**src/rtl/register_file_32x32_pkg.sv**
```systemverilog
// Shared constants and helpers for the 32x32 register file.
// Word select and write decode live here so every port uses one definition.
package register_file_32x32_pkg;

  localparam int DATA_WIDTH = 32;
  localparam int ADDR_WIDTH = 5;
  localparam int REG_COUNT  = 32;

  localparam logic [DATA_WIDTH-1:0] ZERO_WORD = '0;

  typedef logic [DATA_WIDTH-1:0] word_t;
  typedef logic [ADDR_WIDTH-1:0] addr_t;
  typedef logic [REG_COUNT-1:0][DATA_WIDTH-1:0] bank_t;

  // One-hot decode of a register index; bit 0 is never
  // produced since register 0 has no storage.
  function automatic logic [REG_COUNT-1:1] dec_hi(
    input addr_t a
  );
    logic [REG_COUNT-1:1] r;
    r = '0;
    for (int i = 1; i < REG_COUNT; i++) begin
      r[i] = (a == addr_t'(i));
    end
    return r;
  endfunction

  // 32:1 word multiplexer used for each read port.
  function automatic word_t mux32(
    input bank_t w,
    input addr_t a
  );
    return w[a];
  endfunction

endpackage

```
**src/rtl/register_file_32x32_reg32_en.sv**
```systemverilog
// Single word register with load enable.
// Reset has priority over the enable and clears the word.
import register_file_32x32_pkg::*;

module reg32_en #(
  parameter int W = DATA_WIDTH
) (
  input  logic         clk,
  input  logic         rst,
  input  logic         en,
  input  logic [W-1:0] d,
  output logic [W-1:0] q
);

  logic [W-1:0] data_d;
  logic [W-1:0] data_q;

  // Next value: load when enabled, otherwise hold.
  always_comb begin
    data_d = data_q;
    if (en) begin
      data_d = d;
    end
  end

  // Word storage with synchronous clear.
  always_ff @(posedge clk) begin
    if (rst) begin
      data_q <= '0;
    end else begin
      data_q <= data_d;
    end
  end

  assign q = data_q;

endmodule

```
**src/rtl/register_file_32x32.sv**
```systemverilog
// 32-entry x 32-bit register file, two registered reads, one write.
// Register 0 has no storage and always reads as zero.
import register_file_32x32_pkg::*;

module register_file_32x32 (
  input  logic                  CLK,
  input  logic                  RST,
  input  logic                  READ,
  input  logic                  WRITE,
  input  logic [ADDR_WIDTH-1:0] ADDR_R1,
  input  logic [ADDR_WIDTH-1:0] ADDR_R2,
  input  logic [ADDR_WIDTH-1:0] ADDR_W,
  input  logic [DATA_WIDTH-1:0] DATA_W,
  output logic [DATA_WIDTH-1:0] DATA_R1,
  output logic [DATA_WIDTH-1:0] DATA_R2
);

  bank_t                reg_words;
  logic [REG_COUNT-1:1] wr_en;
  word_t                rd1_word;
  word_t                rd2_word;

  assign reg_words[0] = ZERO_WORD;

  // Write enables: index decode gated by WRITE.
  always_comb begin
    wr_en = dec_hi(ADDR_W) & {(REG_COUNT-1){WRITE}};
  end

  for (genvar i = 1; i < REG_COUNT; i++) begin : g_reg
    reg32_en #(
      .W (DATA_WIDTH)
    ) u_reg (
      .clk (CLK),
      .rst (RST),
      .en  (wr_en[i]),
      .d   (DATA_W),
      .q   (reg_words[i])
    );
  end

  // Read operand select from pre-edge contents (no bypass).
  always_comb begin
    rd1_word = mux32(reg_words, ADDR_R1);
    rd2_word = mux32(reg_words, ADDR_R2);
  end

  reg32_en #(
    .W (DATA_WIDTH)
  ) u_rd1 (
    .clk (CLK),
    .rst (RST),
    .en  (READ),
    .d   (rd1_word),
    .q   (DATA_R1)
  );

  reg32_en #(
    .W (DATA_WIDTH)
  ) u_rd2 (
    .clk (CLK),
    .rst (RST),
    .en  (READ),
    .d   (rd2_word),
    .q   (DATA_R2)
  );

endmodule

```
**config.mk**
```make
export PLATFORM = asap7
export DESIGN_NAME = register_file_32x32
export DESIGN_NICKNAME = d
export VERILOG_FILES = /design/src/rtl/register_file_32x32_pkg.sv /design/src/rtl/register_file_32x32_reg32_en.sv /design/src/rtl/register_file_32x32.sv
export SDC_FILE = /design/constraint.sdc
export NUM_CORES = 2
export LEC_CHECK = 0
export ABC_AREA = 1
export BUFFER_PORTS_ARGS = -buffer_cell BUFx2_ASAP7_75t_R
export CAP_MARGIN = 15
export CELL_PAD_IN_SITES_DETAIL_PLACEMENT = 2
export CELL_PAD_IN_SITES_GLOBAL_PLACEMENT = 2
export CORE_MARGIN = 2
export CORE_UTILIZATION = 43
export CORNER = WC
export DETAILED_ROUTE_END_ITERATION = 10
export MAX_ROUTING_LAYER = M5
export PLACE_DENSITY_LB_ADDON = 0.1
export SYNTH_ARGS = -nofsm -noshare
export SYNTH_HDL_FRONTEND = slang
export SYNTH_HIERARCHICAL = 1
export SYNTH_MINIMUM_KEEP_SIZE = 0
export SYNTH_SLANG_ARGS = --single-unit
```
**constraint.sdc**
```tcl
# times in ps, capacitances in fF
create_clock -name CLK -period 420 [get_ports CLK]
set_clock_uncertainty 15 [all_clocks]
set_input_delay 21 -clock CLK [delete_from_list [all_inputs] [get_ports CLK]]
set_output_delay 21 -clock CLK [all_outputs]
set_load 2 [all_outputs]
```
==> impl_metrics.toml <==
[status]
run_status = "completed"

[layout]
synthToLayoutAreaGrowth_pct = 7.221
n_fill_cell = 19002
num_antenna_cells = 0
drive_above_1_share_pct = 32.31
utilization_pct = 46.51
nets = 10743
layoutNonFillerInstCount = 11350

[synthesis]
async_flop_share_pct = 0
syn_nets = 10150
synth_cells = 10099
syn_avg_cell_area_um2 = 0.1260
yosysMostFrequentCell = "NAND2x1"
ys_seq_area_share_pct = 24.20
yosys-top-cells-area = "DFFHQNx1 (24%), AOI21x1 (16%), NAND2x1 (14%), NAND2x2 (11%), OAI21x1 (11%)"
syn_area_um2 = 1272
synth.top_cell.area_share_pct = 24.20
synth_seq_cells = 1056
synth_cell_type_count = 21
synth_warnings = 65
synth_largest_area_cell = "DFFHQNx1"
synthFlopType = "DFFHQNx1"
synth_common_cells = "NAND2x1 (2081), AOI21x1 (1760), OAI21x1 (1152)"

[global_routing]
grt_pass1_vias = 84177
track_usage_pct = 19.80
grt_overflow = 0
grt_max_degree = 52
grt_pass1_wl_mm = 61.05

[clock_network]
path_clk_slew_ps = 21
clockBufferDepth = 4
cts_num_sinks = 1056
cts_root_buf = "BUFx16f"
numCtsBuffers = 77
cts_tree = "done"
htree_levels = 3
insertion_delay_ps = 166

[critical_path]
criticalPathCategory = "register to register"
cp_slowest_cell = "DFFHQNx1"
required_ps = 535
start_kind = "register"
crit_buf_inv = 1
crit_chain = "INVx4, NAND2x1, AOI21x1, OAI21x1, AOI21x1, OAI21x1, NAND2x1, NAND2x1, AOI21x1"
worst-path-max-fanout = 3
cp_top_family = "compound AO/OA/AOI/OAI gates"
worstPathArrival_ps = 526
cp-end-kind = "register"
critPathMaxStageDelay_ps = 92

[floorplanning]
die_height_um = 58.40
rows = 200
ios = 115
die_x_um = 58.40
die-area_um2 = 3410
start_util_pct = 43.37
core_um2 = 2934

[route]
totalWireLength_mm = 44.47
wl_m2_mm = 18.15
ant_nets = 0
wl_m4_mm = 3.158
vias = 92688
drt_first_pass_iters = 5
drt_iter0_drc = 918
drc = 0
vias_per_cell = 8.166
wl_per_cell_um = 3.918
wl_m3_mm = 22.48

[timing]
hold_violations = 0
setup_violations = 0
fin_crit_sh_pct = 97.72
max_freq_ghz = 2.436
slew_viol_final = 0
fin_crit_ps = 410.4
slew_headroom_pct = 17.15
worst_pin_slew_ps = 265.1
rsz0062_at_grt = "no"

[power_and_ir_drop]
p_total_mw = 6.066
vdd_ir_drop_max_mv = 4.592
pwr_density_cell_nw_per_um2 = 4447
power_leakage_nw = 19710

[placed_design]
hpwlAfterDp_mm = 32.08
port_buffers = 114
dp.cells = 11038
place_congestion = 0.6571

[flow_run]
cap_violations = 0

[hold_path]
hold_path.class = "primary input to register"
state kept, by name, indices dropped and copies added, names as in the netlist:
| name | cells |
|---|---|
| g.u_reg/q | 992 |
| u_rd1/q | 32 |
| u_rd2/q | 32 |
stage by stage:
stage               setup TNS, ps  area (um2)  hold WS (ps)  setup slack, ps
floorplan                       0        1272         16.81            63.28
global placement            -4038        1310         72.38           -64.08
detailed placement          -4426        1310         71.04           -70.06
CTS                             0        1364        0.3134            1.236
global route                    0        1364         11.94            2.664
finish                          0        1364         16.62            9.569
final timing paths:
check / from / endpoint / slack, ps / depth (start not counted)
worst min-delay path: DATA_W[22] / g_reg[25].u_reg/q[22] / 17 / 6
worst max register to register: g_reg[24].u_reg/q[4] / u_rd2/q[4] / 10 / 9
worst max-delay path: g_reg[24].u_reg/q[4] / u_rd2/q[4] / 10 / 9
worst min register to register: g_reg[1].u_reg/q[31] / g_reg[1].u_reg/q[31] / 86 / 3
where the power goes:
group / leakage, nW / switching (mW) / internal (mW)
clock: 896 / 0.986 / 1.66
sequential: 2660 / 0.0179 / 2.38
combinational: 16200 / 0.711 / 0.288
total: 19700 / 1.71 / 4.33
cells in the final DEF (no fill, tap or decap):
master,instances
BUFx16f,9
BUFx8,8
AND3x1,5
BUFx4f,16
BUFx5,91
BUFx2,588
INVx2,33
BUFx24,73
NAND2x1,2081
INVx6,1
NAND2x2,993
INVx3,15
INVx13,1
AND5x1,27
INVx4,963
BUFx3,203
BUFx10,12
BUFx6f,430
OAI21x1,1152
INVx1,105
INVx11,34
NOR2x1,1089
INVx8,1
DFFHQNx1,1056
AOI21x1,1760
AND2x2,1
BUFx4,1
final cells by class:
cell class | instances | area [um2] | share of cell area, %
Inverter | 1136 | 97.42 | 7.141
Clock buffer | 118 | 39.72 | 2.911
Sequential cell | 1056 | 307.9 | 22.57
Timing Repair Buffer | 1313 | 134.9 | 9.885
Clock inverter | 17 | 1.356 | 0.09939
Tap cell | 602 | 17.55 | 1.287
Multi-Input combinational cell | 7108 | 765.4 | 56.11
logic make-up after synthesis:
| group | count (synthesis) | share of synthesized area [%] |
|---|---|---|
| and+or+nand+nor | 4196 | 33.46 |
| AOI/OAI and AO/OA | 2912 | 26.69 |
| DFF | 1056 | 24.20 |
| buffers and inverters | 1935 | 15.64 |
repair_timing:
item | CTS | global route
hold endpoints to repair | 1052 | 0
hold buffers | 173 | 0
setup buffers | 0 | 5
setup endpoints to repair | 0 | 1
routing by layer:
layer | track usage (%) | vias up | part of all wire [%]
M1 | - | 32600 | -
M2 | 36.05 | 55882 | 41
M3 | 32.62 | 3890 | 51
M4 | 3.059 | 316 | 7.1
M5 | 1.557 | 0 | 1.5
M6 | - | 0 | 0
M7 | - | - | 0
worst register-to-register path, stage delays in order, from the launching register on:
cell      delay, ps
DFFHQNx1         92
INVx4            27
NAND2x1          19
AOI21x1          23
OAI21x1          21
AOI21x1          30
OAI21x1          40
NAND2x1          66
NAND2x1          30
AOI21x1          20
(Power assumes the default switching activity.)
